### src/rtl/scan_dec_pkg.sv
// Shared types and constants for the scan decoder.
package scan_dec_pkg;

  // Controller states.
  typedef enum logic [1:0] {
    IDLE   = 2'd0,
    DIRECT = 2'd1,
    SCAN   = 2'd2
  } state_e;

  // Values of the mode input.
  localparam logic MODE_DIRECT = 1'b0;
  localparam logic MODE_SCAN   = 1'b1;

endpackage

### src/rtl/scan_dwell_timer.sv
// Dwell timer: counts 0..dwell while running and pulses step on the last count.
// The dwell limit is sampled only when the count is at 0, so a change made
// part-way through a step applies from the following step.
module scan_dwell_timer #(
  parameter int unsigned DWELL_W = 8
) (
  input  logic               clk,
  input  logic               rst_n,
  input  logic               clear,
  input  logic               run,
  input  logic [DWELL_W-1:0] dwell,
  output logic               step
);

  logic [DWELL_W-1:0] count_q, count_d;
  logic [DWELL_W-1:0] limit_q, limit_d;
  logic [DWELL_W-1:0] limit;

  // Next count, latched limit and the step pulse.
  always_comb begin
    limit   = (count_q == '0) ? dwell : limit_q;
    step    = run && (count_q == limit);
    count_d = count_q;
    limit_d = limit_q;
    if (clear) begin
      count_d = '0;
    end else if (run) begin
      if (count_q == '0) begin
        limit_d = dwell;
      end
      count_d = step ? '0 : count_q + DWELL_W'(1);
    end
  end

  // Counter and latched limit registers.
  always_ff @(posedge clk or negedge rst_n) begin
    if (!rst_n) begin
      count_q <= '0;
      limit_q <= '0;
    end else begin
      count_q <= count_d;
      limit_q <= limit_d;
    end
  end

endmodule

### src/rtl/scan_decoder.sv
// One-hot decoder with a direct-select mode and a timed scanning mode.
// All outputs are registered; onehot/valid are computed from next-state values
// so they always agree with the idx and state shown in the same cycle.
module scan_decoder
  import scan_dec_pkg::*;
#(
  parameter  int unsigned SEL_W   = 4,
  parameter  int unsigned DWELL_W = 8,
  localparam int unsigned OUT_N   = 1 << SEL_W
) (
  input  logic               clk,
  input  logic               rst_n,
  input  logic               en,
  input  logic               mode,
  input  logic               load,
  input  logic [SEL_W-1:0]   sel_in,
  input  logic [DWELL_W-1:0] dwell,
  output logic [OUT_N-1:0]   onehot,
  output logic [SEL_W-1:0]   idx,
  output logic               valid,
  output logic               wrap
);

  state_e             state_q, state_d;
  logic [SEL_W-1:0]   idx_q, idx_d;
  logic [OUT_N-1:0]   onehot_q, onehot_d;
  logic               valid_q, wrap_q, wrap_d;
  logic               run, step;

  // Timer only runs while staying in SCAN without a load; anything else
  // (mode change, entry from IDLE, load, disable) restarts the step.
  assign run = en && (mode == MODE_SCAN) && (state_q == SCAN) && !load;

  scan_dwell_timer #(
    .DWELL_W (DWELL_W)
  ) u_dwell_timer (
    .clk   (clk),
    .rst_n (rst_n),
    .clear (!run),
    .run   (run),
    .dwell (dwell),
    .step  (step)
  );

  // Next state, next index and wrap detection.
  always_comb begin
    state_d = state_q;
    idx_d   = idx_q;
    wrap_d  = 1'b0;
    if (!en) begin
      state_d = IDLE;
    end else if (mode == MODE_DIRECT) begin
      state_d = DIRECT;
      if (load) begin
        idx_d = sel_in;
      end
    end else begin
      state_d = SCAN;
      if (load) begin
        idx_d = sel_in;
      end else if (run && step) begin
        idx_d  = idx_q + SEL_W'(1);
        wrap_d = &idx_q;
      end
    end
    onehot_d = (state_d != IDLE) ? (OUT_N'(1) << idx_d) : '0;
  end

  // State and registered outputs.
  always_ff @(posedge clk or negedge rst_n) begin
    if (!rst_n) begin
      state_q  <= IDLE;
      idx_q    <= '0;
      onehot_q <= '0;
      valid_q  <= 1'b0;
      wrap_q   <= 1'b0;
    end else begin
      state_q  <= state_d;
      idx_q    <= idx_d;
      onehot_q <= onehot_d;
      valid_q  <= (state_d != IDLE);
      wrap_q   <= wrap_d;
    end
  end

  assign onehot = onehot_q;
  assign idx    = idx_q;
  assign valid  = valid_q;
  assign wrap   = wrap_q;

endmodule
### config.mk
export PLATFORM = asap7
export DESIGN_NAME = scan_decoder
export DESIGN_NICKNAME = d
export VERILOG_FILES = /design/src/rtl/scan_dec_pkg.sv /design/src/rtl/scan_dwell_timer.sv /design/src/rtl/scan_decoder.sv
export SDC_FILE = /design/constraint.sdc
export NUM_CORES = 1
export LEC_CHECK = 0
export BUFFER_PORTS_ARGS = -buffer_cell BUFx2_ASAP7_75t_R
export CORE_MARGIN = 1
export CORE_UTILIZATION = 40
export CORNER = BC
export CTS_BUF_LIST = BUFx8_ASAP7_75t_R
export DETAILED_ROUTE_END_ITERATION = 12
export GPL_TIMING_DRIVEN = 0
export PLACE_DENSITY_LB_ADDON = 0.25
export SYNTH_ARGS = -nofsm -noshare
export SYNTH_HDL_FRONTEND = slang
export SYNTH_SLANG_ARGS = --single-unit
export TNS_END_PERCENT = 5
### constraint.sdc
# times in ps, capacitances in fF
create_clock -name clk -period 280 [get_ports clk]
set_input_delay 28 -clock clk [delete_from_list [all_inputs] [get_ports clk]]
set_output_delay 28 -clock clk [all_outputs]
set_load 3 [all_outputs]
==> results of run 1 <==
state kept, by name, summed over array words and instances, names as in the netlist:
register and count:
valid 1, wrap 1, u_dwell_timer.count_q 8, onehot 16, idx 4, u_dwell_timer.limit_q 8
state_q 2
worst max-delay path, cell delays in order, from the launching register on:
cell and delay (ps):
DFFASRHQNx1 50, AND4x2 34, BUFx6f 16, AOI211x1 13
OR3x2 34, OR3x1 27, OR3x1 29, AOI211x1 27
AND4x2 30
kinds of logic (layout without fill, tap and decap cells):
logic type / after synthesis / in the layout / share of synthesized area (%)
other cells: 1 / 40 / 0.130
buf+inv: 51 / 112 / 8.71
simple gates: 101 / 102 / 29.6
flops: 40 / 40 / 45.0
compound gates: 41 / 42 / 15.5
xor+xnor: 2 / 2 / 0.953
through the flow:
| step | std cells | setup slack [ps] | setup TNS (ps) | total power, mW | hold WS (ps) |
|---|---|---|---|---|---|
| 2_1_floorplan | 275 | 5.89 | 0 | 0.285 | 11.1 |
| 3_3_place_gp | 379 | -12.1 | -152 | 0.312 | 31.1 |
| 3_5_place_dp | 379 | -14.2 | -170 | 0.313 | 31.0 |
| 4_1_cts | 403 | 0.283 | 0 | 0.489 | 2.96 |
| 5_1_grt | 404 | -4.04 | -12.0 | 0.505 | 2.17 |
| 6_report | 404 | 1.83 | 0 | 0.488 | 2.87 |
repair_timing:
action	CTS	global route
setup buffers	11	3
endpoints found under the setup margin	16	15
pin swaps	9	12
cloned	4	0
resized for setup	4	1
hold endpoints to repair	1	0
hold buffers	1	0
layout make-up:
type | instances | area [um^2] | share of cell area [%]
Buffer | 7 | 0.729 | 1.70
Clock buffer | 5 | 0.875 | 2.04
Clock inverter | 3 | 0.262 | 0.611
Inverter | 42 | 1.94 | 4.51
Multi-Input combinational cell | 146 | 16.0 | 37.3
Sequential cell | 40 | 15.2 | 35.3
Tap cell | 66 | 1.92 | 4.48
Tie cell | 40 | 1.75 | 4.07
Timing Repair Buffer | 55 | 4.30 | 10.0
power breakdown:
part	internal, mW	switching [mW]
combinational	0.0567	0.0727
sequential	0.170	0.0186
clock	0.0879	0.0822
total	0.314	0.173
metal layers:
layer / up-vias / global-route usage (%)
M2: 1418 / 14.5
M3: 105 / 14.9
M4: 19 / 2.14
M5: 0 / 1.58
M7: - / 0
M1: 984 / -
M6: 0 / 0
path summary, 6_finish.rpt:
| kind | start | end | slack (ps) | cells after the start |
|---|---|---|---|---|
| setup / recovery | u_dwell_timer.count_q[6] | onehot[3] | 2 | 8 |
| hold / removal | en | valid | 3 | 2 |
| setup reg to reg | u_dwell_timer.count_q[6] | onehot[3] | 2 | 8 |
| hold reg to reg | idx[3] | idx[3] | 50 | 1 |
| max in group asynchronous | rst_n | state_q[0] | 237 | 1 |
| min in group asynchronous | rst_n | u_dwell_timer.count_q[4] | 11 | 1 |
cells in the mapped netlist (2+ instances only):
| cell type | number | area share (%) |
|---|---|---|
| OA21x2 | 11 | 3.3 |
| NOR2x1 | 5 | 1.3 |
| AO22x1 | 4 | 1.6 |
| AND2x2 | 10 | 2.6 |
| AOI211x1 | 2 | 1.0 |
| NOR3x1 | 2 | 0.95 |
| AO31x2 | 2 | 1.4 |
| BUFx2 | 4 | 0.87 |
| OR3x1 | 9 | 2.3 |
| DFFASRHQNx1 | 40 | 45 |
| OR5x1 | 4 | 1.4 |
| AND4x1 | 13 | 3.9 |
| OA22x2 | 2 | 0.87 |
| OR2x2 | 5 | 1.3 |
| AO222x2 | 2 | 1.0 |
| BUFx6f | 4 | 1.7 |
| AND4x2 | 10 | 3.5 |
| OA31x2 | 2 | 1.3 |
| OR4x1 | 4 | 1.2 |
| INVx4 | 2 | 0.52 |
| NAND2x1 | 18 | 4.7 |
| AOI21x1 | 4 | 1.4 |
| AO21x1 | 8 | 2.1 |
| AND5x1 | 2 | 0.69 |
| AND3x1 | 16 | 4.2 |
| AO221x1 | 2 | 0.87 |
| OAI21x1 | 2 | 0.69 |
| INVx1 | 39 | 5.1 |
==> flow_summary.ini, run 1 <==
[floorplan]
num_rows = 33
core-area_um2 = 81.3
design.portCount = 39
fp.dieH_um = 11.2
fp.dieW_um = 11.2
die-area_um2 = 125
start_util_pct = 41.4

[synthesis]
async_reset_ff_share_pct = 100
seq_area_frac_synth_pct = 45.0
syn_area_per_cell_um2 = 0.143
synthFlopType = DFFASRHQNx1
netlist_area_um2 = 33.7
synth_cell_types = 36
syn_inst = 236
ys_seq_elements = 40
yosys_warnings = 1

[cells_and_area]
syn_to_final_growth_pct = 27.6
design_area_um2 = 43.0
finalNetCount = 354
fin_util_pct = 52.8
layout_common_cells = 43 x BUFx2, 40 x DFFASRHQNx1, 40 x TIEHIx1
insertedDiodeCount = 0
n_fill_cell = 469
final_common_cell = BUFx2
drive_gt1_share_pct = 36.7

[clock_network]
cts.path.max_buffers = 2
htreeDepth = 2
insertion_delay_ps = 37
cts_root_buf = BUFx8
cts_tree = done
cts_sinks = 40
cts_buffers = 5
path_clk_slew_ps = 13

[timing]
report.final.slew_viol_count = 0
fmax_mhz = 3590
rsz0062_at_grt = yes
fin_crit_sh_pct = 99.3
skew_ps = 2.62
worst_pin_slew_ps = 139
slew_headroom_pct = 56.6
hold_violations = 0
period_needed_ps = 278
finalSetupViolCount = 0

[job]
cap_violations = 0

[worst_setup_path]
path_class = register to register
end_kind = register
critPathMaxFanout = 5
critPathLaunchType = register
cp.required_ps = 303
arrival_ps = 301

[global_route]
first_global_vias = 2433
grt_max_degree = 41
track_usage_pct = 6.84
overflow = 0
grt_pass1_wl_mm = 1.11

[route]
post-route-drc-count = 0
vias = 2526
routed_wirelength_um = 674
m2Wirelength_um = 253
drt-initial-drc-count = 81
routedWlPerCell_um = 1.67
viasPerCell = 6.25
maxUsedRoutingLayer = M5
antenna_left = 0
route.m4.wl_um = 50
dr.pass1.iters = 2
wl_m3_um = 355

[placed_design]
dp_hpwl_um = 475
place_area_um2 = 40.1
place_congestion = 0.536
io_buffers = 38

[worst_hold_path]
hp-class = input pin to register

[outcome]
status = finished, final reports clean

[pwr]
ir_drop_v = 0.00399
p_leak_nw = 22.3
power_density_nw_per_um2 = 11400
Power figures use the tool's default switching activity.
==> run 2: changes to the inputs <==
==> constraint.sdc (replaced) <==
# times in ps, capacitances in fF
create_clock -name clk -period 280 [get_ports clk]
set_input_delay 14 -clock clk [delete_from_list [all_inputs] [get_ports clk]]
set_output_delay 14 -clock clk [all_outputs]
set_load 3 [all_outputs]
==> run 2 against run 1 <==
Compared with the run above: fmax about the same; critical path depth unchanged; the flow now finishes with violations (negative hold slack); combinational power about the same; cell count up 2.5%; critical path type unchanged; via count up 0.91%.
==> flow_summary.ini, run 2 (synthesized netlist as in run 1, its figures left out) <==
[outcome]
status = finished with violations
violations = negative hold slack

[placed_design]
dp.cells = 379
io_buffers = 38
place_area_um2 = 40.1
place_ws_ps = -14.2
dp_hpwl_um = 475
place_congestion = 0.536

[route]
drt-initial-drc-count = 73
routed_wirelength_um = 675
antenna_left = 0
viasPerCell = 6.16
vias = 2549
dr.pass1.iters = 4
routedWlPerCell_um = 1.63
post-route-drc-count = 0

[cells_and_area]
syn_to_final_growth_pct = 29.8
insertedDiodeCount = 0
final_cells = 414
drive_gt1_share_pct = 38.5
largest_reg_flops = 16
n_fill_cell = 464
final_common_cell = BUFx2
layout_common_cells = 53 x BUFx2, 40 x DFFASRHQNx1, 40 x TIEHIx1
design_area_um2 = 43.7
finalNetCount = 364

[worst_setup_path]
critPathLaunchType = register
crit_path_cell_trace = AND4x2 -> BUFx6f -> AOI211x1 -> OR3x2 -> OR3x1 -> OR3x1 -> AOI211x1 -> AND4x2
cp.required_ps = 303
reg2reg_slack_ps = 2
reg2reg_from = u_dwell_timer.count_q[6]
path_class = register to register
r2r_end = onehot[3]
end_kind = register
critPathMaxFanout = 5
r2r_cells = 8
slowest_stage = DFFASRHQNx1
max_stage_delay_ps = 50
arrival_ps = 301

[timing]
rsz0062_at_grt = yes
slew_headroom_pct = 57.3
hold_violations = 7
fmax_mhz = 3600
fin_crit_sh_pct = 99.3
whs_ps = -2.61
report.final.slew_viol_count = 0
period_needed_ps = 278
timing.final.ws_setup_ps = 2.09
skew_ps = 2.69
finalSetupViolCount = 0
worst_pin_slew_ps = 137

[global_route]
track_usage_pct = 6.85
grt_max_degree = 41
first_global_vias = 2442
overflow = 0
grt_pass1_wl_mm = 1.12

[clock_network]
cts_sinks = 40
cts.path.max_buffers = 2
cts_root_buf = BUFx8
path_clk_slew_ps = 14
cts_buffers = 5
insertion_delay_ps = 37
htreeDepth = 2
cts_tree = done

[floorplan]
design.portCount = 39
start_util_pct = 41.4
core-area_um2 = 81.3
fp.dieH_um = 11.2
die-area_um2 = 125
num_rows = 33
fp.dieW_um = 11.2

[pwr]
power_density_nw_per_um2 = 11200
p_leak_nw = 22.7
ir_drop_v = 0.00400
power_mw = 0.491

[worst_hold_path]
hp-class = input pin to asynchronous set/reset pin

[job]
cap_violations = 0
## run 2: changes by cell type in the layout (fill, tap and decap cells not counted), sizes merged
| cell | change |
|---|---|
| BUF | +10 |
## run 2: how the worst max path moves through the flow
stage / from / to / slack (ps) / cells after the start
final: u_dwell_timer.count_q[6] / onehot[3] / 2 / 8
after global routing: u_dwell_timer.count_q[6] / onehot[3] / -4 / 8
after CTS: u_dwell_timer.count_q[5] / onehot[0] / 0.3 / 9
after detailed placement: u_dwell_timer.count_q[1] / onehot[3] / -14 / 8
after global placement: u_dwell_timer.count_q[1] / onehot[13] / -12 / 9
after floorplan: u_dwell_timer.count_q[1] / onehot[0] / 6 / 8
## run 2: final cells by class
cell class	count	area, um^2	share of cell area (%)
inverters	42	1.94	4.44
tie cells	40	1.75	4.01
clock buffers	5	0.875	2.00
clock inverters	3	0.262	0.601
plain buffers	7	0.729	1.67
multi-input cells	146	16.0	36.6
repair buffers	65	5.03	11.5
flip-flops and latches	40	15.2	34.7
well taps	66	1.92	4.41
## run 2: worst max-delay path: cells and delay by family, from the launching register on
family	cells	cell delay, ps
compound gates	2	40
simple gates	5	154
flops	1	50
buf+inv	1	16
## run 2: what timing repair did
action                     4_1_cts  5_1_grt
setup buffers                   11        3
hold buffers                    11        0
hold endpoints to repair        12        0
resized for setup                4        1
setup endpoints to repair       16       15
pin swaps                        9       12
cloned                           4        0
## run 2: metrics by stage
stage          utilization, %  TNS (ps)
2_1_floorplan               -         0
3_3_place_gp             49.3      -152
3_5_place_dp             49.3      -170
4_1_cts                  53.6         0
5_1_grt                  53.7     -12.0
6_report                 53.7         0
## run 2: layer usage
| metal | wire [um] | GRT usage, % |
|---|---|---|
| M7 | 0 | 0 |
| M6 | 0 | 0 |
| M5 | 16 | 1.58 |
| M4 | 51 | 2.14 |
| M3 | 352 | 14.9 |
| M2 | 255 | 14.6 |
## run 2: where the power goes
| part | leakage [nW] | total (mW) | switching (mW) | internal, mW |
|---|---|---|---|---|
| Combinational | 17.4 | 0.132 | 0.0733 | 0.0590 |
| Clock | 0.957 | 0.170 | 0.0823 | 0.0879 |
| Sequential | 4.32 | 0.188 | 0.0186 | 0.170 |
==> run 3: changes to the inputs <==
- SETUP_SLACK_MARGIN: unset -> 50.0
==> run 3 against run 2 <==
Compared with the run above: the run still ends with negative hold slack unresolved; highest routed layer unchanged; clock-buffer cell count unchanged; sequential share of layout area decreased by 0.22 points; flip-flop and latch count unchanged; critical endpoint is now onehot[14]; non-clock buffer count fell by 1; wire length increased by 0.89%.
==> flow_summary.ini, run 3 (synthesized netlist as in run 1, its figures left out) <==
[placed_design]
dp.cells = 379
dp_hpwl_um = 480
place_ws_ps = -10.5
io_buffers = 38
place_area_um2 = 40.1
place_congestion = 0.541

[timing]
hold_violations = 3
fin_tns_setup_ps = 0
period_needed_ps = 280
fin_crit_sh_pct = 99.8
slew_headroom_pct = 59.8
skew_ps = 2.04
worst_pin_slew_ps = 129
rsz0062_at_grt = yes
report.final.slew_viol_count = 0
finalSetupViolCount = 0
fmax_mhz = 3580
whs_ps = -1.13
timing.final.ws_setup_ps = 0.492

[pwr]
switching_share_pct = 35.3
power_frac_seq_pct = 38.7
p_leak_nw = 23.2
power.share.clock_pct = 34.2
power_mw = 0.486
power.internal_mw = 0.315
ir_drop_v = 0.00406
netSwitchingPower_mw = 0.172
p_comb_share_pct = 27.1
power_density_nw_per_um2 = 11100

[floorplan]
design.portCount = 39
num_rows = 33
start_util_pct = 41.4
fp.dieW_um = 11.2
fp.dieH_um = 11.2
core-area_um2 = 81.3
die-area_um2 = 125

[worst_setup_path]
r2r_end = onehot[14]
cpMostUsedCell = BUFx6f
reg2reg_from = u_dwell_timer.count_q[3]
max_stage_delay_ps = 43
critPathLaunchType = register
cp.required_ps = 303
r2r_cells = 9
end_kind = register
crit_path_cell_trace = BUFx6f -> AND4x2 -> NAND2x1 -> BUFx6f -> AO21x2 -> OR4x1 -> OR5x1 -> NAND3x1 -> AND4x1
path_class = register to register
reg2reg_slack_ps = 0.5
critPathMaxFanout = 10
slowest_stage = OR5x1
arrival_ps = 303

[clock_network]
cts_tree = done
cts_buffers = 5
path_clk_slew_ps = 14
htreeDepth = 2
cts_sinks = 40
cts.path.max_buffers = 2
cts_root_buf = BUFx8
insertion_delay_ps = 37

[route]
dr.pass1.iters = 3
post-route-drc-count = 0
routed_wirelength_um = 681
vias = 2498
viasPerCell = 6.05
drt-initial-drc-count = 45
routedWlPerCell_um = 1.65
antenna_left = 0

[cells_and_area]
syn_to_final_growth_pct = 30.6
n_fill_cell = 467
final_common_cell = BUFx2
design_area_um2 = 44.0
finalNetCount = 363
insertedDiodeCount = 0
drive_gt1_share_pct = 38.9
fin_util_pct = 54.1
layout_common_cells = 51 x BUFx2, 40 x DFFASRHQNx1, 40 x TIEHIx1
final_cells = 413
largest_reg_flops = 16

[global_route]
first_global_vias = 2399
overflow = 0
grt_max_degree = 41
grt_pass1_wl_mm = 1.11
track_usage_pct = 6.87

[worst_hold_path]
hp-class = input pin to asynchronous set/reset pin

[job]
cap_violations = 0

[outcome]
status = finished with violations
violations = negative hold slack
## run 3: area by class of cell
class | count | area, um^2 | share of cell area (%)
plain buffers | 9 | 1.11 | 2.52
clock buffers | 5 | 0.875 | 1.99
clock inverters | 3 | 0.219 | 0.498
inverters | 42 | 1.95 | 4.44
multi-input cells | 146 | 16.3 | 37.0
flip-flops and latches | 40 | 15.2 | 34.5
well taps | 66 | 1.92 | 4.38
tie cells | 40 | 1.75 | 3.98
repair buffers | 62 | 4.71 | 10.7
## run 3: what timing repair did
| action | CTS | global route |
|---|---|---|
| hold buffers | 11 | 0 |
| hold endpoints to repair | 12 | 0 |
| setup buffers | 10 | 1 |
| gates resized for setup | 5 | 8 |
| cloned | 4 | 0 |
| endpoints found under the setup margin | 31 | 31 |
| pin swaps | 11 | 22 |
## run 3: worst max-delay path, delay by kind of cell, from the launching register on
| kind | cells | cell delay [ps] |
|---|---|---|
| flip-flops | 1 | 43 |
| AO/OA/AOI/OAI | 1 | 22 |
| AND/OR/NAND/NOR | 6 | 166 |
| buffers and inverters | 2 | 32 |
## run 3: layer usage
metal  vias to the layer above  part of all wire (%)  wire (um)  track usage (%)
M5                           0                   2.6         18             1.79
M3                         117                    50        340             14.7
M6                           0                     0          0                0
M1                        1002                     -          -                -
M7                           -                     0          0                0
M2                        1360                    40        271             14.8
M4                          19                   7.5         51             2.11
## run 3: worst max-delay path by stage
stage / startpoint / to / slack (ps) / cells after the start
after global placement: u_dwell_timer.count_q[1] / onehot[7] / -9 / 9
after global routing: u_dwell_timer.count_q[5] / onehot[1] / -5 / 9
after detailed placement: u_dwell_timer.count_q[1] / onehot[15] / -11 / 9
after CTS: u_dwell_timer.count_q[5] / onehot[5] / 2 / 9
final: u_dwell_timer.count_q[3] / onehot[14] / 0.5 / 9
after floorplan: u_dwell_timer.count_q[1] / onehot[1] / 9 / 8
## run 3: power groups by stage
stage / Sequential [mW] / Clock (mW) / Combinational (mW)
after floorplan: 0.189 / 0 / 0.0958
after global placement: 0.192 / 0 / 0.121
after detailed placement: 0.192 / 0 / 0.122
after CTS: 0.188 / 0.168 / 0.130
after global routing: 0.190 / 0.174 / 0.138
final: 0.188 / 0.166 / 0.132
